This design was run with modified .lib files in place of the original ASAP7 PDK's. Gate delays, capacitances and power were changed (see the excerpt below), so these are not the results of the original ASAP7. The PDK's .lef, .gds and wire RC files are unchanged.

`src/rtl/pkt_rx_buffer.sv`:
```
// Receive buffer behind the NoC-to-AXI crossing: per-VC head/body/tail framing check,
// per-VC FWFT FIFOs and packet counters. Define PKT_RX_STORE_FWD_EN for store-and-forward reads.
module pkt_rx_buffer #(
   parameter int FLIT_DATA_WIDTH = 32,
   parameter int N_VIRT_CHN      = 2,
   parameter int BUFFER_DEPTH    = 4,
   localparam int VC_W           = (N_VIRT_CHN > 1) ? $clog2(N_VIRT_CHN) : 1
) (
   input  logic                       clk_axi,
   input  logic                       arst_axi,
   input  logic                       flit_valid,
   output logic                       flit_ready,
   input  logic [1:0]                 flit_type,
   input  logic [VC_W-1:0]            flit_vc,
   input  logic [FLIT_DATA_WIDTH-1:0] flit_data,
   input  logic [VC_W-1:0]            rd_vc,
   input  logic                       rd_en,
   output logic [FLIT_DATA_WIDTH-1:0] rd_data,
   output logic                       rd_last,
   output logic                       rd_empty,
   output logic [N_VIRT_CHN-1:0]      pkt_avail,
   output logic [N_VIRT_CHN-1:0]      err_framing,
   input  logic [N_VIRT_CHN-1:0]      err_clr,
   output logic [N_VIRT_CHN-1:0]      fsm_state
);

   localparam int AW = $clog2(BUFFER_DEPTH);
   localparam int PW = AW + 1;
   localparam int CW = $clog2(BUFFER_DEPTH + 1);
   localparam int EW = FLIT_DATA_WIDTH + 1;

   typedef enum logic {
      S_IDLE   = 1'b0,
      S_IN_PKT = 1'b1
   } vc_state_e;

   // Handshake: a flit transfers on a clock edge where flit_valid && flit_ready;
   // flit_ready depends only on the registered fullness of FIFO[flit_vc].
   vc_state_e             state_q [N_VIRT_CHN];
   vc_state_e             state_d [N_VIRT_CHN];
   logic [PW-1:0]         wr_ptr  [N_VIRT_CHN];
   logic [PW-1:0]         rd_ptr  [N_VIRT_CHN];
   logic [CW-1:0]         pkt_cnt [N_VIRT_CHN];
   logic [EW-1:0]         mem     [N_VIRT_CHN][BUFFER_DEPTH];
   logic [N_VIRT_CHN-1:0] full;
   logic [N_VIRT_CHN-1:0] fifo_empty;
   logic [N_VIRT_CHN-1:0] vc_readable;
   logic [N_VIRT_CHN-1:0] push;
   logic [N_VIRT_CHN-1:0] pop;
   logic [N_VIRT_CHN-1:0] err_set;
   logic                  accept;
   logic                  flit_last;
   logic [EW-1:0]         rd_head;

   always_comb begin
      for (int v = 0; v < N_VIRT_CHN; v++) begin
         full[v]       = (wr_ptr[v][AW] != rd_ptr[v][AW]) &&
                         (wr_ptr[v][AW-1:0] == rd_ptr[v][AW-1:0]);
         fifo_empty[v] = (wr_ptr[v] == rd_ptr[v]);
         pkt_avail[v]  = (pkt_cnt[v] != '0);
         fsm_state[v]  = (state_q[v] == S_IN_PKT);
      end
   end

   assign flit_ready = ~full[flit_vc];
   assign accept     = flit_valid & flit_ready;
   assign flit_last  = flit_type[1];

   // Framing FSM per VC: misframed flits are consumed but never stored.
   always_comb begin
      for (int v = 0; v < N_VIRT_CHN; v++) begin
         state_d[v] = state_q[v];
         push[v]    = 1'b0;
         err_set[v] = 1'b0;
         if (accept && (flit_vc == VC_W'(v))) begin
            case (state_q[v])
               S_IDLE: begin
                  case (flit_type)
                     2'b00: begin
                        push[v]    = 1'b1;
                        state_d[v] = S_IN_PKT;
                     end
                     2'b11:   push[v]    = 1'b1;
                     default: err_set[v] = 1'b1;
                  endcase
               end
               S_IN_PKT: begin
                  case (flit_type)
                     2'b01: push[v] = 1'b1;
                     2'b10: begin
                        push[v]    = 1'b1;
                        state_d[v] = S_IDLE;
                     end
                     default: err_set[v] = 1'b1;
                  endcase
               end
               default: state_d[v] = S_IDLE;
            endcase
         end
      end
   end

   // A full FIFO with no complete packet stays readable so an oversized packet can drain.
   always_comb begin
      for (int v = 0; v < N_VIRT_CHN; v++) begin
`ifdef PKT_RX_STORE_FWD_EN
         vc_readable[v] = !fifo_empty[v] && ((pkt_cnt[v] != '0) || full[v]);
`else
         vc_readable[v] = !fifo_empty[v];
`endif
         pop[v] = rd_en && vc_readable[v] && (rd_vc == VC_W'(v));
      end
   end

   assign rd_head  = mem[rd_vc][rd_ptr[rd_vc][AW-1:0]];
   assign rd_empty = ~vc_readable[rd_vc];
   assign rd_data  = rd_empty ? '0 : rd_head[FLIT_DATA_WIDTH-1:0];
   assign rd_last  = ~rd_empty & rd_head[EW-1];

   always_ff @(posedge clk_axi or posedge arst_axi) begin
      if (arst_axi) begin
         for (int v = 0; v < N_VIRT_CHN; v++) begin
            state_q[v] <= S_IDLE;
            wr_ptr[v]  <= '0;
            rd_ptr[v]  <= '0;
            pkt_cnt[v] <= '0;
         end
         err_framing <= '0;
      end else begin
         for (int v = 0; v < N_VIRT_CHN; v++) begin
            state_q[v] <= state_d[v];
            if (push[v]) wr_ptr[v] <= wr_ptr[v] + PW'(1);
            if (pop[v])  rd_ptr[v] <= rd_ptr[v] + PW'(1);
            // Only the rd_vc FIFO can pop, so rd_head is the entry leaving it.
            case ({push[v] & flit_last, pop[v] & rd_head[EW-1]})
               2'b10:   pkt_cnt[v] <= pkt_cnt[v] + CW'(1);
               2'b01:   pkt_cnt[v] <= pkt_cnt[v] - CW'(1);
               default: pkt_cnt[v] <= pkt_cnt[v];
            endcase
         end
         // A new error outranks a clear arriving in the same cycle.
         err_framing <= (err_framing & ~err_clr) | err_set;
      end
   end

   always_ff @(posedge clk_axi) begin
      for (int v = 0; v < N_VIRT_CHN; v++) begin
         if (push[v]) mem[v][wr_ptr[v][AW-1:0]] <= {flit_last, flit_data};
      end
   end

endmodule

```
`config.mk`:
```
export PLATFORM = asap7
export DESIGN_NAME = pkt_rx_buffer
export DESIGN_NICKNAME = d
export VERILOG_FILES = /design/src/rtl/pkt_rx_buffer.sv
export SDC_FILE = /design/constraint.sdc
export NUM_CORES = 1
export LEC_CHECK = 0
export BUFFER_PORTS_ARGS = -buffer_cell BUFx4_ASAP7_75t_R
export CAP_MARGIN = 40
export CORE_MARGIN = 1
export CORE_UTILIZATION = 45
export CORNER = TC
export CTS_BUF_LIST = BUFx8_ASAP7_75t_R
export CTS_CLUSTER_SIZE = 40
export DETAILED_ROUTE_END_ITERATION = 6
export HOLD_SLACK_MARGIN = 15.0
export SYNTH_ARGS = -nofsm -noshare
export SYNTH_HDL_FRONTEND = slang
export SYNTH_SLANG_ARGS = --single-unit
export TC_NLDM_LIB_FILES = /design/modified/asap7sc7p5t_AO_RVT_TT_nldm_211120.lib /design/modified/asap7sc7p5t_INVBUF_RVT_TT_nldm_220122.lib /design/modified/asap7sc7p5t_OA_RVT_TT_nldm_211120.lib /design/modified/asap7sc7p5t_SIMPLE_RVT_TT_nldm_211120.lib /design/modified/asap7sc7p5t_SEQ_RVT_TT_nldm_220123.lib
```
`constraint.sdc`:
```
# times in ps, capacitances in fF
create_clock -name clk_axi -period 370 [get_ports clk_axi]
set_input_delay 0 -clock clk_axi [delete_from_list [all_inputs] [get_ports clk_axi]]
set_output_delay 0 -clock clk_axi [all_outputs]
set_load 10 [all_outputs]
```
`asap7_excerpts/config.mk`:
```
# From asap7/config.mk (excerpt)
# A value set with ?= is a default, which the design's own settings replace.
export DONT_USE_CELLS          = *x1p*_ASAP7* *xp*_ASAP7*
export DONT_USE_CELLS          += SDF* ICG*
export IO_PLACER_H             ?= M4
export IO_PLACER_V             ?= M5
export MIN_ROUTING_LAYER       ?= M2
export MIN_CLK_ROUTING_LAYER   ?= M4
export MAX_ROUTING_LAYER       ?= M7
```
`asap7_excerpts/tech.lef`:
```
# From asap7/lef/asap7_tech_1x_201209.lef (excerpt)
LAYER M1
  TYPE ROUTING ;
  DIRECTION VERTICAL ;
  PITCH 0.036 ;
  WIDTH 0.018 ;
END M1
LAYER M2
  TYPE ROUTING ;
  DIRECTION HORIZONTAL ;
  WIDTH 0.018 ;
  PITCH 0.045 0.036 ;
END M2
LAYER M3
  TYPE ROUTING ;
  DIRECTION VERTICAL ;
  PITCH 0.036 ;
  WIDTH 0.018 ;
END M3
LAYER M4
  TYPE ROUTING ;
  DIRECTION HORIZONTAL ;
  PITCH 0.048 ;
  WIDTH 0.024 ;
END M4
LAYER M5
  TYPE ROUTING ;
  DIRECTION VERTICAL ;
  PITCH 0.048 ;
  WIDTH 0.024 ;
END M5
LAYER M6
  TYPE ROUTING ;
  DIRECTION HORIZONTAL ;
  PITCH 0.064 ;
  WIDTH 0.032 ;
END M6
LAYER M7
  TYPE ROUTING ;
  DIRECTION VERTICAL ;
  PITCH 0.064 ;
  WIDTH 0.032 ;
  TYPE ROUTING ;
  DIRECTION VERTICAL ;
END M7
# From asap7/lef/asap7sc7p5t_28_R_1x_220121a.lef (excerpt)
SITE asap7sc7p5t
  CLASS CORE ;
  SIZE 0.054 BY 0.270 ;
END asap7sc7p5t
```
`asap7_excerpts/setRC.tcl`:
```
# From asap7/setRC.tcl (excerpt)
# kohm/um and fF/um, for estimates until the routed wires are extracted.
set_layer_rc -layer M2 -resistance 4.62311E-02 -capacitance 1.84542E-01
set_layer_rc -layer M3 -resistance 3.63251E-02 -capacitance 1.53955E-01
set_layer_rc -layer M4 -resistance 2.03083E-02 -capacitance 1.89434E-01
set_layer_rc -layer M5 -resistance 1.93005E-02 -capacitance 1.71593E-01
set_layer_rc -layer M6 -resistance 1.18619E-02 -capacitance 1.76146E-01
set_layer_rc -layer M7 -resistance 1.25311E-02 -capacitance 1.47030E-01
set_wire_rc -signal -resistance 3.23151E-02 -capacitance 1.73323E-01
set_wire_rc -clock -resistance 5.13971E-02 -capacitance 1.44549E-01
```
`asap7_excerpts/modified/cells.lib`:
```
/* Modified .lib (not the original ASAP7 values) */
/* An excerpt, not the whole library; the values are the modified ones that the flow read. Cells:
   for some kinds of gate, the type with the most instances after synthesis (run 1). It also covers
   part of the worst setup path after layout (run 1). Some of that path's arcs have their delay
   table, with only the index points near the path's slews and loads. Where several tables fit an
   arc's edges, the slowest sets its delay; tables that set no delay on this path are left out.
   Further tables are examples, with their first few index points only. Units and nominal
   conditions, the same in each file, are given once. Other cells, attributes and tables are
   omitted. */
/* /design/modified/asap7sc7p5t_AO_RVT_TT_nldm_211120.lib (modified) */
library (asap7sc7p5t_AO_RVT_TT_nldm_211120) {
  delay_model : table_lookup;
  capacitive_load_unit (1,ff);
  leakage_power_unit : "1pW";
  time_unit : "1ps";
  voltage_unit : "1V";
  nom_voltage : 0.7;
  lu_table_template (delay_template_7x7_x1) {
    variable_1 : input_net_transition;
    variable_2 : total_output_net_capacitance;
  }
  cell (AO21x1_ASAP7_75t_R) {
    area : 0.08748;
    leakage_power () {
      value : 101.92;
    }
    pin (Y) {
      direction : output;
      function : "(A1 * A2) + (B)";
    }
    pin (A1) {
      direction : input;
      capacitance : 0.428139;
    }
    pin (A2) {
      direction : input;
      capacitance : 0.438915;
    }
    pin (B) {
      direction : input;
      capacitance : 0.439467;
    }
  }
  cell (AO21x2_ASAP7_75t_R) {
    area : 0.10206;
    pin (Y) {
      direction : output;
      function : "(A1 * A2) + (B)";
      timing () {
        related_pin : "A2";
        timing_sense : positive_unate;
        timing_type : combinational;
        cell_rise (delay_template_7x7_x1) {
          index_1 ("10, 20");
          index_2 ("2.88, 5.76");
          values ( \
            "18.8792, 23.583", \
            "21.1562, 25.8454" \
          );
        }
      }
    }
    pin (A1) {
      direction : input;
      capacitance : 0.428381;
    }
    pin (A2) {
      direction : input;
      capacitance : 0.440286;
    }
    pin (B) {
      direction : input;
      capacitance : 0.440783;
    }
  }
}
/* /design/modified/asap7sc7p5t_INVBUF_RVT_TT_nldm_220122.lib (modified) */
library (asap7sc7p5t_INVBUF_RVT_TT_nldm_211120) {
  lu_table_template (delay_template_7x7_x1) {
    variable_1 : input_net_transition;
    variable_2 : total_output_net_capacitance;
  }
  cell (BUFx2_ASAP7_75t_R) {
    area : 0.0729;
    leakage_power () {
      value : 95.4982;
    }
    pin (Y) {
      direction : output;
      function : "A";
    }
    pin (A) {
      direction : input;
      capacitance : 0.59305;
    }
  }
  cell (BUFx4_ASAP7_75t_R) {
    area : 0.10206;
    pin (Y) {
      direction : output;
      function : "A";
      timing () {
        related_pin : "A";
        timing_sense : positive_unate;
        timing_type : combinational;
        cell_fall (delay_template_7x7_x1) {
          index_1 ("5, 10");
          index_2 ("5.76, 11.52");
          values ( \
            "28.6855, 34.3863", \
            "30.2585, 35.9604" \
          );
        }
      }
    }
    pin (A) {
      direction : input;
      capacitance : 0.598014;
    }
  }
  cell (INVx1_ASAP7_75t_R) {
    area : 0.04374;
    leakage_power () {
      value : 32.23;
    }
    pin (Y) {
      direction : output;
      function : "!A";
      timing () {
        related_pin : "A";
        timing_sense : negative_unate;
        timing_type : combinational;
        cell_rise (delay_template_7x7_x1) {
          index_1 ("5, 10, 20");
          index_2 ("0.72, 1.44, 2.88");
          values ( \
            "4.97315, 7.0857, 11.2144", \
            "6.26354, 8.36345, 12.4653", \
            "8.3471, 10.9934, 15.2385" \
          );
        }
      }
    }
    pin (A) {
      direction : input;
      capacitance : 0.526939;
    }
  }
}
/* /design/modified/asap7sc7p5t_OA_RVT_TT_nldm_211120.lib (modified) */
library (asap7sc7p5t_OA_RVT_TT_nldm_211120) {
  lu_table_template (delay_template_7x7_x1) {
    variable_1 : input_net_transition;
    variable_2 : total_output_net_capacitance;
  }
  power_lut_template (power_template_7x7_x1) {
    variable_1 : input_transition_time;
    variable_2 : total_output_net_capacitance;
  }
  cell (OA211x2_ASAP7_75t_R) {
    area : 0.11664;
    pin (Y) {
      direction : output;
      function : "(A1 * B * C) + (A2 * B * C)";
      timing () {
        related_pin : "B";
        timing_sense : positive_unate;
        timing_type : combinational;
        when : "(A1 * A2 * C)";
        cell_fall (delay_template_7x7_x1) {
          index_1 ("5, 10, 20");
          index_2 ("1.44, 2.88");
          values ( \
            "22.4576, 25.0234", \
            "23.5747, 26.162", \
            "25.6869, 28.2618" \
          );
        }
      }
      timing () {
        related_pin : "C";
        timing_sense : positive_unate;
        timing_type : combinational;
        when : "(A1 * A2 * B)";
        cell_fall (delay_template_7x7_x1) {
          index_1 ("5, 10, 20");
          index_2 ("1.44, 2.88");
          values ( \
            "23.6837, 26.2788", \
            "24.7347, 27.3449", \
            "26.9466, 29.554" \
          );
        }
      }
    }
    pin (A1) {
      direction : input;
      capacitance : 0.400235;
    }
    pin (A2) {
      direction : input;
      capacitance : 0.423865;
    }
    pin (B) {
      direction : input;
      capacitance : 0.322926;
    }
    pin (C) {
      direction : input;
      capacitance : 0.331652;
    }
  }
  cell (OA21x2_ASAP7_75t_R) {
    area : 0.10206;
    leakage_power () {
      value : 215.165;
    }
    pin (Y) {
      direction : output;
      function : "(A1 * B) + (A2 * B)";
      internal_power () {
        related_pin : "B";
        when : "(!A1 * A2)";
        rise_power (power_template_7x7_x1) {
          index_1 ("5, 10");
          index_2 ("1.44, 2.88, 5.76");
          values ( \
            "0.188795, 0.197919, 0.207175", \
            "0.18477, 0.193619, 0.203112" \
          );
        }
      }
    }
    pin (A1) {
      direction : input;
      capacitance : 0.454841;
    }
    pin (A2) {
      direction : input;
      capacitance : 0.479611;
    }
    pin (B) {
      direction : input;
      capacitance : 0.469576;
    }
  }
}
/* /design/modified/asap7sc7p5t_SIMPLE_RVT_TT_nldm_211120.lib (modified) */
library (asap7sc7p5t_SIMPLE_RVT_TT_nldm_211120) {
  lu_table_template (delay_template_7x7_x1) {
    variable_1 : input_net_transition;
    variable_2 : total_output_net_capacitance;
  }
  power_lut_template (power_template_7x7_x1) {
    variable_1 : input_transition_time;
    variable_2 : total_output_net_capacitance;
  }
  cell (AND2x2_ASAP7_75t_R) {
    area : 0.08748;
    leakage_power () {
      value : 154.28;
    }
    pin (Y) {
      direction : output;
      function : "(A * B)";
      timing () {
        related_pin : "A";
        timing_sense : positive_unate;
        timing_type : combinational;
        cell_rise (delay_template_7x7_x1) {
          index_1 ("5, 10, 20");
          index_2 ("1.44, 2.88");
          values ( \
            "13.5389, 16.0355", \
            "14.3828, 16.8719", \
            "15.9913, 18.4761" \
          );
        }
      }
    }
    pin (A) {
      direction : input;
      capacitance : 0.449493;
    }
    pin (B) {
      direction : input;
      capacitance : 0.489479;
    }
  }
  cell (NAND2x1_ASAP7_75t_R) {
    area : 0.08748;
    leakage_power () {
      value : 58.3907;
    }
    pin (Y) {
      direction : output;
      function : "(!A) + (!B)";
      timing () {
        related_pin : "B";
        timing_sense : negative_unate;
        timing_type : combinational;
        cell_fall (delay_template_7x7_x1) {
          index_1 ("5, 10, 20");
          index_2 ("0.72, 1.44");
          values ( \
            "5.15262, 6.84122", \
            "6.43355, 8.11686", \
            "8.07048, 10.356" \
          );
        }
      }
      internal_power () {
        related_pin : "B";
        rise_power (power_template_7x7_x1) {
          index_1 ("5, 10");
          index_2 ("0.72, 1.44");
          values ( \
            "0.236552, 0.245962", \
            "0.227246, 0.234618" \
          );
        }
      }
    }
    pin (A) {
      direction : input;
      capacitance : 0.940674;
    }
    pin (B) {
      direction : input;
      capacitance : 0.940814;
    }
  }
  cell (NOR2x1_ASAP7_75t_R) {
    area : 0.08748;
    leakage_power () {
      value : 56.6233;
    }
    pin (Y) {
      direction : output;
      function : "(!A * !B)";
      timing () {
        related_pin : "A";
        timing_sense : negative_unate;
        timing_type : combinational;
        cell_rise (delay_template_7x7_x1) {
          index_1 ("5, 10, 20");
          index_2 ("0.72, 1.44");
          values ( \
            "4.93795, 6.43068", \
            "5.73794, 7.24246", \
            "7.00809, 8.68223" \
          );
        }
      }
    }
    pin (A) {
      direction : input;
      capacitance : 1.09148;
    }
    pin (B) {
      direction : input;
      capacitance : 1.10873;
    }
  }
  cell (OR3x1_ASAP7_75t_R) {
    area : 0.08748;
    leakage_power () {
      value : 127.435;
    }
    pin (Y) {
      direction : output;
      function : "(A) + (B) + (C)";
      timing () {
        related_pin : "C";
        timing_sense : positive_unate;
        timing_type : combinational;
        cell_fall (delay_template_7x7_x1) {
          index_1 ("5, 10, 20");
          index_2 ("0.72, 1.44");
          values ( \
            "26.5626, 29.9589", \
            "27.6203, 31.0373", \
            "29.6044, 33.0166" \
          );
        }
      }
    }
    pin (A) {
      direction : input;
      capacitance : 0.68615;
    }
    pin (B) {
      direction : input;
      capacitance : 0.641552;
    }
    pin (C) {
      direction : input;
      capacitance : 0.641884;
    }
  }
  cell (TIEHIx1_ASAP7_75t_R) {
    area : 0.04374;
    leakage_power () {
      value : 1.0785;
    }
    pin (H) {
      direction : output;
      function : "1";
    }
  }
  cell (XNOR2x2_ASAP7_75t_R) {
    area : 0.16038;
    leakage_power () {
      value : 212.883;
    }
    pin (Y) {
      direction : output;
      function : "(A * B) + (!A * !B)";
      timing () {
        related_pin : "A";
        timing_sense : positive_unate;
        timing_type : combinational;
        when : "B";
        cell_rise (delay_template_7x7_x1) {
          index_1 ("5, 10");
          index_2 ("1.44, 2.88");
          values ( \
            "16.9815, 19.8474", \
            "17.8769, 20.7424" \
          );
        }
      }
    }
    pin (A) {
      direction : input;
      capacitance : 1.06019;
    }
    pin (B) {
      direction : input;
      capacitance : 1.02498;
    }
  }
}
/* /design/modified/asap7sc7p5t_SEQ_RVT_TT_nldm_220123.lib (modified) */
library (asap7sc7p5t_SEQ_RVT_TT_nldm_220123) {
  lu_table_template (delay_template_7x7) {
    variable_1 : input_net_transition;
    variable_2 : total_output_net_capacitance;
  }
  power_lut_template (passive_power_template_7x1) {
    variable_1 : input_transition_time;
  }
  cell (DFFASRHQNx1_ASAP7_75t_R) {
    area : 0.37908;
    pin (QN) {
      direction : output;
      function : "IQN";
      timing () {
        related_pin : "CLK";
        timing_sense : non_unate;
        timing_type : rising_edge;
        cell_rise (delay_template_7x7) {
          index_1 ("10, 20");
          index_2 ("1.44, 2.88");
          values ( \
            "57.6136, 66.0631", \
            "60.9526, 69.393" \
          );
        }
      }
    }
    pin (CLK) {
      direction : input;
      capacitance : 0.416609;
    }
    pin (D) {
      direction : input;
      capacitance : 0.505511;
    }
    pin (RESETN) {
      direction : input;
      capacitance : 0.665811;
    }
    pin (SETN) {
      direction : input;
      capacitance : 0.971505;
    }
    ff (IQN,IQNN) {
      clear : "!SETN";
      clocked_on : "CLK";
      next_state : "!D";
      preset : "!RESETN";
    }
  }
  cell (DFFHQNx1_ASAP7_75t_R) {
    area : 0.2916;
    leakage_power () {
      value : 305.55;
    }
    pin (QN) {
      direction : output;
      function : "IQN";
    }
    pin (CLK) {
      direction : input;
      capacitance : 0.427262;
      internal_power () {
        when : "(!D * !QN)";
        fall_power (passive_power_template_7x1) {
          index_1 ("5, 10");
          values ( \
            "0.56236, 0.558997" \
          );
        }
      }
    }
    pin (D) {
      direction : input;
      capacitance : 0.50294;
    }
    ff (IQN,IQNN) {
      clocked_on : "CLK";
      next_state : "!D";
    }
  }
}
```
Results with the modified .lib:
* Yosys cells after proc, flatten, opt, wreduce, memory -nomap -nowiden
Memories as Yosys holds them, arrays and structs flattened.
Index checks and enable logic that the tools add are counted.
** Word-level totals
- RAM bits :: 264
- Register bits :: 22
- Logic and storage cells :: 118
- Memories :: 1
- Output and inout bits :: 41
** Operators by class
- Order comparisons :: 8
- Bitwise logic cells :: 19
- Add/subtract/negate cells :: 8
- Muxes and demuxes :: 40
- Equality and inequality tests :: 13
- Reductions and logical operators :: 20
** Memories
- mem :: depth 2, bits a word 132, read ports 1, clocked after memory_dff 0, wr ports 1, RTL line 44 : logic [EW-1:0] mem [N_VIRT_CHN][BUFFER_DEPTH];
** Operators by type and width (count)
- 2-to-1 mux 132 bit :: 4
- demux 33 bit (select 2 bit) :: 2
- 2-to-1 mux 33 bit :: 4
- OR reduction 132 bit :: 1
- binary-select mux 33 bit (select 2 bit) :: 1
- 2-to-1 mux 32 bit :: 1
- adder 3 x 1 -> 3 bit (second input constant) :: 6
- 2-to-1 mux 1 bit :: 17
- case mux 1 bit (2 select lines) :: 6
- case mux 3 bit (2 select lines) :: 2
- logical AND 1 bit :: 10
- >= comparator 3 bit (second input constant) :: 3
- NOT 2 -> 3 bit :: 3
- equality test 2 bit (second input constant) :: 4
- AND 1 bit :: 6
- equality test 2 x 1 -> 1 bit (second input constant) :: 3
- equality test 3 bit :: 2
- less-than comparator 3 x 1 -> 1 bit (second input constant) :: 2
- 2-to-1 mux 2 bit :: 3
- NOT 1 bit :: 6
- nonzero test 3 bit :: 2
- subtractor 3 x 1 -> 3 bit (second input constant) :: 2
- equality test 2 bit :: 2
- less-than comparator 1 x 2 -> 1 bit (second input constant) :: 2
- other kinds (10) :: 14

* Longest topological paths before layout
Gate-level depths: netlist (run 1).
- Word-level depth :: 12
- Depth in mapped cells :: 9
- Depth with buffers taken out :: 6

* Least setup slack after synthesis (run 1)
No wires, ideal clock.
- Kind :: register to register
- Start :: register state_q (netlist bit fsm_state[1])
- End :: memory mem[1][49] in the netlist's numbering
- Period minus slack after synthesis :: 293.6 ps
- Path slack :: 76.4 ps
- Library setup time :: 11.6 ps
- Stages on the path, launching flop included :: 9
- Data arrival time :: 281.9 ps
- Path buffers :: 2
- Cells stage by stage :: DFFASRHQNx1 INVx1 XNOR2x1 OR4x1 OR3x1 BUFx6f BUFx12f NAND2x1 OA21x2
** On the way
- Longest elaborated chain between the ends :: 7
- Elaborated cells between the ends (all ways) :: 8
- Those cells by class :: mux: 6; bitwise: 1; reduce/logical: 1
** Ends and longest elaborated chain
- start, declared :: RTL line 39 : vc_state_e state_q [N_VIRT_CHN];
- start signal, assigned by index :: RTL line 131 : state_q[v] <= state_d[v];
- NOT 1 bit
- case mux 1 bit (2 select lines) * :: RTL line 76 : case (state_q[v])
- 2-to-1 mux 1 bit * :: RTL line 75 : if (accept && (flit_vc == VC_W'(v))) begin
- 2-to-1 mux 1 bit * :: RTL line 148 : if (push[v]) mem[v][wr_ptr[v][AW-1:0]] <= {flit_last, flit_data};
- 2-to-1 mux 132 bit (not written as such) * :: RTL line 148
- OR reduction 132 bit (no line)
- 2-to-1 mux 1 bit (no line) / 2-to-1 mux 132 bit (equally long branches)
- end, declared :: RTL line 44
Mark *: on every way between the ends. The rest lies on a longest branch, timed or not.

* Final worst setup path (run 1)
- Start :: register rd_ptr[3] in the netlist's numbering
- End :: output rd_data[17]
** On the way
- Longest elaborated chain between the ends :: 8
- Elaborated cells between the ends (all ways) :: 12
- Those cells by class :: eq/ne: 1; mux: 9; bitwise: 1; reduce/logical: 1
** Ends and longest elaborated chain
- start, declared :: RTL line 42 : logic [PW-1:0] rd_ptr [N_VIRT_CHN];
- start signal, assigned by index :: RTL line 133 : if (pop[v]) rd_ptr[v] <= rd_ptr[v] + PW'(1);
- 2-to-1 mux 2 bit (not written as such) (3 in a row) :: RTL line 115 : assign rd_head = mem[rd_vc][rd_ptr[rd_vc][AW-1:0]];
- NOT 2 -> 3 bit (not written as such) :: RTL line 115
- binary-select mux 33 bit (select 2 bit) :: RTL line 115
- 2-to-1 mux 33 bit (not written as such) (2 in a row) :: RTL line 115
- 2-to-1 mux 32 bit * :: RTL line 117 : assign rd_data = rd_empty ? '0 : rd_head[FLIT_DATA_WIDTH-1:0];
- end, declared :: RTL line 18 : output logic [FLIT_DATA_WIDTH-1:0] rd_data,
Mark *: on every way between the ends. The rest lies on a longest branch, timed or not. The select of a mux whose other input is x is not followed.

* Use of the excerpt's cells after synthesis (run 1)
** Instances and area
- NAND2x1 :: count 300, total area 26.244 um2
- DFFHQNx1 :: count 264, total area 76.982 um2
- OA21x2 :: count 199, total area 20.310 um2
- OA211x2 :: count 128, total area 14.930 um2
- INVx1 :: count 118, total area 5.161 um2
- BUFx2 :: count 110, total area 8.019 um2
- AO21x1 :: count 106, total area 9.273 um2
- NOR2x1 :: count 70, total area 6.124 um2
- AND2x2 :: count 52, total area 4.549 um2
- OR3x1 :: count 44, total area 3.849 um2
- DFFASRHQNx1 :: count 22, total area 8.340 um2
- XNOR2x2 :: count 17, total area 2.726 um2
- TIEHIx1 :: count 1, total area 0.044 um2
- types not in the excerpt (22) :: count 123, total area 15.003 um2
- total :: count 1554, total area 201.554 um2

* Cell delays on the worst setup path of the routed design (run 1)
Extracted parasitics: loads include the wires, and delays are computed at the effective capacitance, not at the whole load.
** Start of the path
- Kind :: register to output
- Clock arrival at the launching flip-flop :: 83.0 ps
** Arc by arc
- DFFASRHQNx1 :: pins CLK -> QN, edges rise -> rise, wire delay to the input 0.0 ps, slew at the input 14.9 ps, output load 2.34 fF, arc delay 64.5 ps, arrival at the output 147.4 ps
- BUFx10 :: pins A -> Y, edges rise -> rise, wire delay to the input 0.2 ps, slew at the input 34.6 ps, output load 5.78 fF, arc delay 27.9 ps, arrival at the output 175.5 ps
- AO21x2 :: pins A2 -> Y, edges rise -> rise, wire delay to the input 2.0 ps, slew at the input 13.6 ps, output load 4.14 fF, arc delay 21.5 ps, arrival at the output 199.0 ps
- BUFx12f :: pins A -> Y, edges rise -> rise, wire delay to the input 0.6 ps, slew at the input 18.2 ps, output load 21.50 fF, arc delay 21.7 ps, arrival at the output 221.3 ps
- BUFx12f :: pins A -> Y, edges rise -> rise, wire delay to the input 7.0 ps, slew at the input 31.9 ps, output load 10.28 fF, arc delay 23.7 ps, arrival at the output 252.0 ps
- NAND2x1 :: pins B -> Y, edges rise -> fall, wire delay to the input 1.0 ps, slew at the input 14.1 ps, output load 0.37 fF, arc delay 6.2 ps, arrival at the output 259.2 ps
- OA211x2 :: pins C -> Y, edges fall -> fall, wire delay to the input 0.0 ps, slew at the input 6.9 ps, output load 0.88 fF, arc delay 23.1 ps, arrival at the output 282.3 ps
- OR3x1 :: pins C -> Y, edges fall -> fall, wire delay to the input 0.1 ps, slew at the input 8.6 ps, output load 0.53 fF, arc delay 26.4 ps, arrival at the output 308.8 ps
- OA211x2 :: pins B -> Y, edges fall -> fall, wire delay to the input 0.0 ps, slew at the input 9.9 ps, output load 0.72 fF, arc delay 22.3 ps, arrival at the output 331.1 ps
- BUFx4 :: pins A -> Y, edges fall -> fall, wire delay to the input 0.1 ps, slew at the input 8.4 ps, output load 10.14 fF, arc delay 33.6 ps, arrival at the output 364.7 ps
** At the end point
- Data arrival time :: 365.7 ps
- Data required time :: 370.0 ps
- Path slack :: 4.3 ps

Results with the modified .lib:
==> metrics, run 1 <==
status completed; GRT Max-Usage Layer M2; synth cell count leaders 300 x NAND2x1, 264 x DFFHQNx1, 199 x OA21x2; CP Capture Type output pin; pwr dens 25,760 nW/um^2; Tmin final approximately 370 ps; most common cell in the netlist NAND2x1; Slew @ Worst Pin ~150 ps; Ports 83; Worst-Skew Late Latency 84 ps; PortBufs 82; GPL Wtd Cong about 0.54; Tot GR Track Use 0.09814; Core Footprint about 440 um^2; wl on M2 1.890 mm; post-synth top area cell DFFHQNx1; CTS H-tree lvls 1; dpl ws 55.52 ps; final hold violations 0; Filler cells ~2,400; die height 23.16 um; R2R depth 9; final setup violation count 0; mapped cell area approximately 200 um^2; Final Cell Area 237.2 um^2; vias per cell 7.023; share of the synthesized area in the top cell type 0.3819; RR Endpoint mem[0][118]; die width 23.16 um; routed wl M3 2.103 mm; CTS tree built; Max Cap Violations 0; final worst path period share 0.9883; YS warnings 1; peak fanout along the critical path 8; ys async rst share 0.07692; synthesized flop and latch total 286; initial core utilization 0.4533; vias post-DR about 14,000; dpl hpwl roughly 2.4 mm; Syn Inst Count 1,554; largest net degree at the start of global routing 67; Synth cell types 35; Hold WC Path Type input port to async pin; IR drop worst, VDD ~7.8 mV; max-slew violation count 0; register area share after synthesis 0.4233; fin nets 1,880; M2 usage 0.2461; Sink Count 286; Power Total 6109 uW; std cell rows 78; DRC Markers 0; CTS max path bufs 3; die area between 500 and 600 um^2; M4 routed WL 314 um; Total Neg Setup Slack 0 ps; Initial DRC Count between 200 and 300; post-route setup slack 4.340 ps; CP arrival 366 ps; Clock Skew 5.509 ps; Synth Flop Type DFFHQNx1; Synth-to-Final Area Change 17.67%; Critical Path Start Type register; wire per inst 2.179 um; first-pass GRT wire length 6.814 mm; syn avg cell area 0.1297 um^2; M4 Track Usage GR 0.01670; Cell Area, Placed between 200 and 250 um^2; WS Path Type register to output pin; drt pass-1 iters 3; global route overflow 0; RR Startpoint rd_ptr[3]; Leak 0.2017 uW; clock slew seen by the registers of the worst setup and hold paths 15 ps; M3 usage 0.2000; Root Buffer BUFx8; remaining antenna violation count 0; vias in the first global route 12,880; dominant cells by area after synthesis DFFHQNx1 38%, NAND2x1 13%, OA21x2 10%; fmax 2735 MHz; ANT cells 0; worst path required time between 300 and 400 ps; RSZ-0062 raised after global routing yes; TritonCTS Buffers 31; R2R Setup Slk around 13 ps; final wirelength 4.398 mm; share of cells above drive strength 1 0.4522; Slew HR 0.5320
## how the worst max path moves through the flow
stage,start,to,cells past startpoint
finish,rd_ptr[3],rd_data[17],9
global route,rd_ptr[0],rd_data[17],7
CTS,rd_ptr[0],rd_data[16],10
detailed placement,rd_ptr[1],mem[1][53],7
global placement,rd_ptr[3],rd_data[1],8
floorplan,fsm_state[1],mem[1][49],8
## logic make-up after synthesis
group / Yosys count / synth area share
XOR/XNOR: 31 / 0.02488
AND/OR/NAND/NOR: 490 / 0.2147
AO/OA/AOI/OAI: 484 / 0.2528
other: 1 / 0.0002170
buffers and inverters: 262 / 0.08406
flip-flops: 286 / 0.4233
## critical path, cell delays in order (launching register included)
cell         delay, ps
DFFASRHQNx1         64
BUFx10              28
AO21x2              22
BUFx12f             22
BUFx12f             24
NAND2x1              6
OA211x2             23
OR3x1               26
OA211x2             22
BUFx4               34
## metal layers
| metal | part of all wire | vias up |
|---|---|---|
| M7 | 0 | - |
| M1 | - | 5669 |
| M6 | 0.00045 | 0 |
| M2 | 0.43 | 7843 |
| M4 | 0.071 | 89 |
| M5 | 0.020 | 2 |
| M3 | 0.48 | 570 |
## report_power, final
part	total, uW	internal (uW)	switching, uW
Combinational	3260	1910	1350
Clock	779	468	310
Sequential	2070	1720	348
## area by class of cell
cell class | instances | area [um^2] | share of cell area
clock buffer | 39 | 6.823 | 0.02877
tie | 22 | 0.9623 | 0.004057
sequential | 286 | 85.32 | 0.3597
timing repair buffer | 373 | 33.80 | 0.1425
multi-input combinational | 1006 | 99.55 | 0.4197
tap | 156 | 4.549 | 0.01918
inverter | 118 | 5.161 | 0.02176
clock inverter | 18 | 1.006 | 0.004242
## stage by stage
stage	utilization	std cells	hold slack (ps)
finish	0.5334	2018	20.49
global route	0.5334	2018	19.35
CTS	0.5298	2013	16.19
detailed placement	0.4663	1702	13.78
global placement	0.4663	1702	13.75
floorplan	-	1575	-7.102
## what timing repair did
action                                 4_1_cts  5_1_grt
hold buffers                               238        0
setup buffers                                6        4
pin swaps                                    1       11
endpoints found under the hold margin      306        0
setup endpoints to repair                   33       32
cloned                                      10        1
gates resized for setup                     37       36
## cells in the final DEF (no fill, tap or decap), types with 6 or more instances in the layout
cell type and count:
AND2x2 51, AND3x1 7, AO21x1 104, AOI21x1 37, BUFx12f 6, BUFx2 238
BUFx3 28, BUFx4 54, BUFx4f 19, BUFx6f 21, BUFx8 40, DFFASRHQNx1 22
DFFHQNx1 264, INVx1 129, INVx3 6, NAND2x1 298, NOR2x1 70, OA211x2 128
OA21x2 200, OR3x1 44, TIEHIx1 22, XNOR2x2 17, XOR2x2 11
## state kept, by name (all words and copies together), names as in the netlist
name         cells
pkt_cnt          6
err_framing      2
rd_ptr           6
wr_ptr           6
mem            264
fsm_state        2
No activity file was read; power rests on OpenSTA's default activity.
==> inputs of run 2 (changes only) <==
--- a/config.mk
+++ b/config.mk
@@ -8,7 +8,7 @@
 export BUFFER_PORTS_ARGS = -buffer_cell BUFx4_ASAP7_75t_R
 export CAP_MARGIN = 40
 export CORE_MARGIN = 1
-export CORE_UTILIZATION = 45
+export CORE_UTILIZATION = 44
 export CORNER = TC
 export CTS_BUF_LIST = BUFx8_ASAP7_75t_R
 export CTS_CLUSTER_SIZE = 40
==> constraint.sdc (replaced) <==
# times in ps, capacitances in fF
create_clock -name clk_axi -period 370 [get_ports clk_axi]
set_input_delay 37 -clock clk_axi [delete_from_list [all_inputs] [get_ports clk_axi]]
set_output_delay 37 -clock clk_axi [all_outputs]
set_load 10 [all_outputs]
Results with the modified .lib:
==> metrics, run 2 (synthesis gave the netlist of run 1 again) <==
Net Sw Frac 0.3275 (was 0.3290); Critical Path Start Type register (unchanged); Leak 0.2004 uW (was 0.2017 uW); die area 547.7 um^2 (was 536.5 um^2); commonest cells after routing, fill and taps aside 300 x NAND2x1, 264 x DFFHQNx1, 204 x OA21x2 (was 298 x NAND2x1, 264 x DFFHQNx1, 238 x BUFx2); part of the power in combinational logic 0.541 (was 0.534); fmax 2584 MHz (was 2735 MHz); wl on M2 1.974 mm (was 1.890 mm); die width 23.40 um (was 23.16 um); area of the multi-input gates 99.98 um^2 (was 99.55 um^2); Clock Skew 6.617 ps (was 5.509 ps); WS Path Type register to output pin (unchanged); most common cell after layout, fill and taps aside NAND2x1 (unchanged); max-slew violation count 0 (unchanged); DRC Markers 0 (unchanged); violated checks setup timing; IR drop worst, VDD 9.272 mV (was 7.773 mV); Tmin final 387.0 ps (was 365.7 ps); die height 23.40 um (was 23.16 um); dpl ws 19.28 ps (was 55.52 ps); Slew @ Worst Pin 149.6 ps (was 149.8 ps); Seq pwr share 0.334 (was 0.339); CTS tree built (unchanged); CTS max path bufs 3 (unchanged); CP Capture Type output pin (unchanged); remaining antenna violation count 0 (unchanged); largest net degree at the start of global routing 72 (was 67); Placed Cells 1,699 (was 1,702); Sink Count 286 (unchanged); Slew HR 0.5326 (was 0.5320); Core Footprint 449.2 um^2 (was 444.7 um^2); final setup violation count 32 (was 0); CP arrival 350 ps (was 366 ps); fin nets 1,789 (was 1,880); vias per cell 7.343 (was 7.023); vias post-DR 14,130 (was 14,170); Synth-to-Final Area Change 15.13% (was 17.67%); vias in the first global route 12,400 (was 12,880); final hold violations 0 (unchanged); final wirelength 4.552 mm (was 4.398 mm); sequential cell area 85.32 um^2 (unchanged); std cell rows 78 (unchanged); ANT cells 0 (unchanged); Worst-Skew Late Latency 84 ps (about the same); drt pass-1 iters 4 (was 3); GPL Wtd Cong 0.5278 (was 0.5389); routed wl M3 2.132 mm (was 2.103 mm); Psw 2033 uW (was 2010 uW); PortBufs 82 (unchanged); TritonCTS Buffers 31 (unchanged); Ports 83 (unchanged); pwr dens 26,750 nW/um^2 (was 25,760 nW/um^2); dpl hpwl 2.363 mm (was 2.425 mm); global route overflow 0 (unchanged); Filler cells 2,366 (was 2,388); share of cells above drive strength 1 0.4214 (was 0.4522); Initial DRC Count 214 (was 264); P_int 4175 uW (was 4099 uW); Hold WC Path Type input port to register (was input port to async pin); worst path required time 333 ps (was 370 ps); RSZ-0062 raised after global routing yes (unchanged); first-pass GRT wire length 6.894 mm (was 6.814 mm); Tot GR Track Use 0.09719 (was 0.09814); initial core utilization 0.4487 (was 0.4533); peak fanout along the critical path 7 (was 8); CTS H-tree lvls 1 (unchanged); final worst path period share 1.046 (was 0.9883); Clock power frac 0.125 (was 0.127); max reg flops 264 (unchanged); Max Cap Violations 0 (unchanged); fin cells 1,924 (was 2,018); post-route setup slack -17.05 ps (was 4.340 ps); Root Buffer BUFx8 (unchanged); Power Total 6208 uW (was 6109 uW); M4 routed WL 340 um (was 314 um); wire per inst 2.366 um (was 2.179 um); status finished with violations (was completed); Total Neg Setup Slack -451.6 ps (was 0 ps); clock slew seen by the registers of the worst setup and hold paths 15 ps (about the same)
-- run 2: cell types whose count changed in the layout (fill, tap and decap cells not counted), moves of 11 or more --
cell	change
BUFx3	-11
BUFx6f	+23
BUFx2	-91
BUFx4f	-15
-- run 2: area by class of cell --
type	count	area share
Timing Repair Buffer	278	0.1223
Tap cell	156	0.01960
Inverter	118	0.02231
Clock buffer	40	0.03016
Multi-Input combinational cell	1010	0.4309
Clock inverter	14	0.002890
Tie cell	22	0.004147
Sequential cell	286	0.3677
-- run 2: per-layer routing --
metal	vias to the layer above	GRT usage	part of all wire
M1	5492	-	-
M2	7901	0.2475	0.43
M3	639	0.1927	0.47
M4	96	0.01495	0.075
M5	0	0.01796	0.023
M6	0	0	0
M7	-	0	0
-- run 2: timing repair --
item,4_1_cts,5_1_grt
hold buffers,143,4
gates resized for setup,93,10
gates cloned,14,1
hold endpoints to repair,295,9
pin swaps,6,2
endpoints found under the setup margin,34,36
setup buffers,9,0
-- run 2: critical path, stage by stage, from the launching register on --
cell,delay [ps]
DFFASRHQNx1,70
AND2x2,19
AO21x2,19
BUFx6f,23
BUFx12f,22
NAND2x1,6
OA211x2,25
OR3x1,27
OA211x2,25
BUFx6f,21
-- run 2: metrics by stage --
stage	utilization	area, um^2	hold slack [ps]
2_1_floorplan	-	202.5	29.90
3_3_place_gp	0.4623	207.6	49.70
3_5_place_dp	0.4623	207.6	50.48
4_1_cts	0.5147	231.2	15.07
5_1_grt	0.5166	232.0	15.38
6_report	0.5166	232.0	18.74
-- run 2: power groups by stage --
stage	logic, uW	clock network [uW]	registers, uW
CTS	3340	786	2070
global placement	2930	0	2100
finish	3360	776	2070
floorplan	2640	0	2060
global route	3480	815	2100
detailed placement	2930	0	2100
-- run 2: final timing paths --
| kind | startpoint | to | slack, ps | depth (start not counted) |
|---|---|---|---|---|
| min in group asynchronous | arst_axi | fsm_state[1] | 33 | 5 |
| min | flit_data[21] | mem[0][54] | 19 | 4 |
| max in group asynchronous | arst_axi | fsm_state[0] | 266 | 6 |
| min reg2reg | mem[0][32] | mem[0][32] | 53 | 1 |
| max | rd_ptr[0] | rd_data[23] | -17 | 9 |
| max reg2reg | rd_ptr[0] | mem[1][55] | 8 | 10 |
==> inputs of run 3 (changes only) <==
==> constraint.sdc (replaced) <==
# times in ps, capacitances in fF
create_clock -name clk_axi -period 413 [get_ports clk_axi]
set_input_delay 41.3 -clock clk_axi [delete_from_list [all_inputs] [get_ports clk_axi]]
set_output_delay 41.3 -clock clk_axi [all_outputs]
set_load 10 [all_outputs]
Results with the modified .lib:
==> metrics, run 3 (synthesis gave the netlist of run 1 again) <==
status finished with violations (unchanged); violated checks setup timing (unchanged); RR Startpoint rd_ptr[0] (unchanged); RSZ-0062 raised after global routing yes (unchanged); Max Cap Violations 0 (unchanged); TritonCTS Buffers 31 (unchanged); commonest cells after routing, fill and taps aside 300 x NAND2x1, 264 x DFFHQNx1, 200 x OA21x2 (was 300 x NAND2x1, 264 x DFFHQNx1, 204 x OA21x2); die area 547.7 um^2 (unchanged); CP Capture Type output pin (unchanged); max reg flops 264 (unchanged); Synth-to-Final Area Change 10.56% (was 15.13%); sequential cell area 85.32 um^2 (unchanged); wire per inst 2.243 um (was 2.366 um); remaining antenna violation count 0 (unchanged); final hold violations 0 (unchanged); DRC Markers 0 (unchanged); post-route setup slack -4.355 ps (was -17.05 ps); fmax approximately 2400 MHz; vias in the first global route 12,140 (was 12,400); CTS tree built (unchanged); Clock power frac 0.135 (was 0.125); Ports 83 (unchanged); most common cell after layout, fill and taps aside NAND2x1 (unchanged); final setup violation count 6 (was 32); CTS H-tree lvls 1 (unchanged); GPL Wtd Cong 0.5299 (was 0.5278); vias post-DR 13,500 (was 14,130); Clock Skew 5.532 ps (was 6.617 ps); Net Sw Frac 0.3317 (was 0.3275); worst path required time 372 ps (was 333 ps); vias per cell 7.266 (was 7.343); pwr dens 23,490 nW/um^2 (was 26,750 nW/um^2); fin nets 1,721 (was 1,789); Psw 1736 uW (was 2033 uW); Initial DRC Count 218 (was 214); largest net degree at the start of global routing 74 (was 72); die width 23.40 um (unchanged); worst stage delay on the critical path 71 ps (was 70 ps); std cell rows 78 (unchanged); PortBufs 82 (unchanged); hold depth 4 (unchanged); final worst path period share 1.011; Worst path slowest cell DFFASRHQNx1 (unchanged); crit path from rd_ptr[3] (was rd_ptr[0]); P_int 3498 uW (was 4175 uW); WS Path Type register to output pin (unchanged); Tot GR Track Use 0.08936 (was 0.09719); CTS max path bufs 3 (unchanged); HP Start flit_data[31] (was flit_data[21]); Hold WC Path Type input port to register (unchanged); CP dominant cell by count OA211x2; ANT cells 0 (unchanged); worst path cell trace AO21x2, BUFx10, NAND2x1, OA211x2, OR3x1, OA211x2, BUFx4 (was AND2x2, AO21x2, BUFx6f, BUFx12f, NAND2x1, OA211x2, OR3x1, OA211x2, BUFx6f); hold path endpoint mem[0][130] (was mem[0][54]); IR drop worst, VDD 9.009 mV (was 9.272 mV); first-pass GRT wire length 6.443 mm (was 6.894 mm); dpl hpwl 2.305 mm (was 2.363 mm); RR Endpoint mem[1][111] (was mem[1][55]); Total Neg Setup Slack -17.80 ps (was -451.6 ps); Slew @ Worst Pin 153.3 ps (was 149.6 ps); R2R Setup Slk 67 ps (was 8 ps); final wirelength 4.168 mm (was 4.552 mm); die height 23.40 um (unchanged); Seq pwr share 0.353 (was 0.334); Root Buffer BUFx8 (unchanged); drt pass-1 iters 4 (unchanged); fin cells 1,858 (was 1,924); Sink Count 286 (unchanged); global route overflow 0 (unchanged); R2R depth 9 (was 10); part of the power in combinational logic 0.512 (was 0.541); Worst-Skew Late Latency 84 ps (about the same); Slew HR 0.5209 (was 0.5326); CP arrival 376 ps (was 350 ps); max-slew violation count 0 (unchanged); Leak 0.1903 uW (was 0.2004 uW); peak fanout along the critical path 62 (was 7); clock slew seen by the registers of the worst setup and hold paths 15 ps (about the same); share of cells above drive strength 1 0.4001 (was 0.4214); Placed Cells 1,697 (was 1,699); Filler cells 2,348 (was 2,366); Core Footprint 449.2 um^2 (unchanged); Power Total 5235 uW (was 6208 uW); initial core utilization 0.4487 (unchanged); area of the multi-input gates 99.36 um^2 (was 99.98 um^2); Critical Path Start Type register (unchanged); Tmin final 417.4 ps
## run 3: cell type report
cell class | instances | share of cell area
Tap cell | 156 | 0.02041
Sequential cell | 286 | 0.3829
Inverter | 118 | 0.02316
Clock inverter | 16 | 0.004057
Tie cell | 22 | 0.004318
Multi-Input combinational cell | 1006 | 0.4459
Clock buffer | 40 | 0.03141
Timing Repair Buffer | 214 | 0.08787
## run 3: repair_timing
| action | 4_1_cts | 5_1_grt |
|---|---|---|
| gates cloned | 0 | 1 |
| hold endpoints to repair | 295 | 29 |
| hold buffers | 86 | 9 |
| endpoints found under the setup margin | 32 | 32 |
| resized for setup | 2 | 2 |
| setup buffers | 4 | 5 |
## run 3: critical path: cells and delay by family, from the launching register on
family / cells / cell delay (ps)
DFF: 1 / 71
and+or+nand+nor: 2 / 40
buffers and inverters: 2 / 64
AOI/OAI and AO/OA: 3 / 73
## run 3: power groups by stage
stage	Clock [uW]	Combinational, uW	Sequential, uW
4_1_cts	718	2660	1850
6_report	707	2680	1850
3_5_place_dp	0	2610	1880
3_3_place_gp	0	2600	1880
5_1_grt	747	2780	1870
2_1_floorplan	0	2360	1850
## run 3: worst max path at each step
stage | cells past startpoint | to | slack [ps]
after floorplan | 9 | rd_data[10] | 103
after global placement | 9 | rd_data[19] | 71
after detailed placement | 9 | rd_data[20] | 69
after CTS | 8 | rd_data[8] | -0.03
after global routing | 7 | rd_data[19] | -2
final | 7 | rd_data[20] | -4
## run 3: through the flow
stage / hold WS [ps] / instance area [um^2] / setup WS (ps) / utilization
after CTS: 15.04 / 221.6 / -0.03414 / 0.4932
after detailed placement: 49.97 / 207.0 / 69.21 / 0.4608
after floorplan: 34.20 / 202.5 / 103.5 / -
final: 20.00 / 222.8 / -4.355 / 0.4961
after global routing: 15.07 / 222.8 / -1.742 / 0.4961
after global placement: 49.66 / 207.0 / 71.28 / 0.4608
## run 3: layer usage
| layer | GRT usage | wire length (um) | vias to the layer above |
|---|---|---|---|
| M4 | 0.01894 | 280 | 96 |
| M7 | 0 | 0 | - |
| M2 | 0.2235 | 1846 | 7561 |
| M5 | 0.01673 | 95 | 0 |
| M6 | 0 | 0 | 0 |
| M1 | - | - | 5350 |
| M3 | 0.1766 | 1946 | 494 |
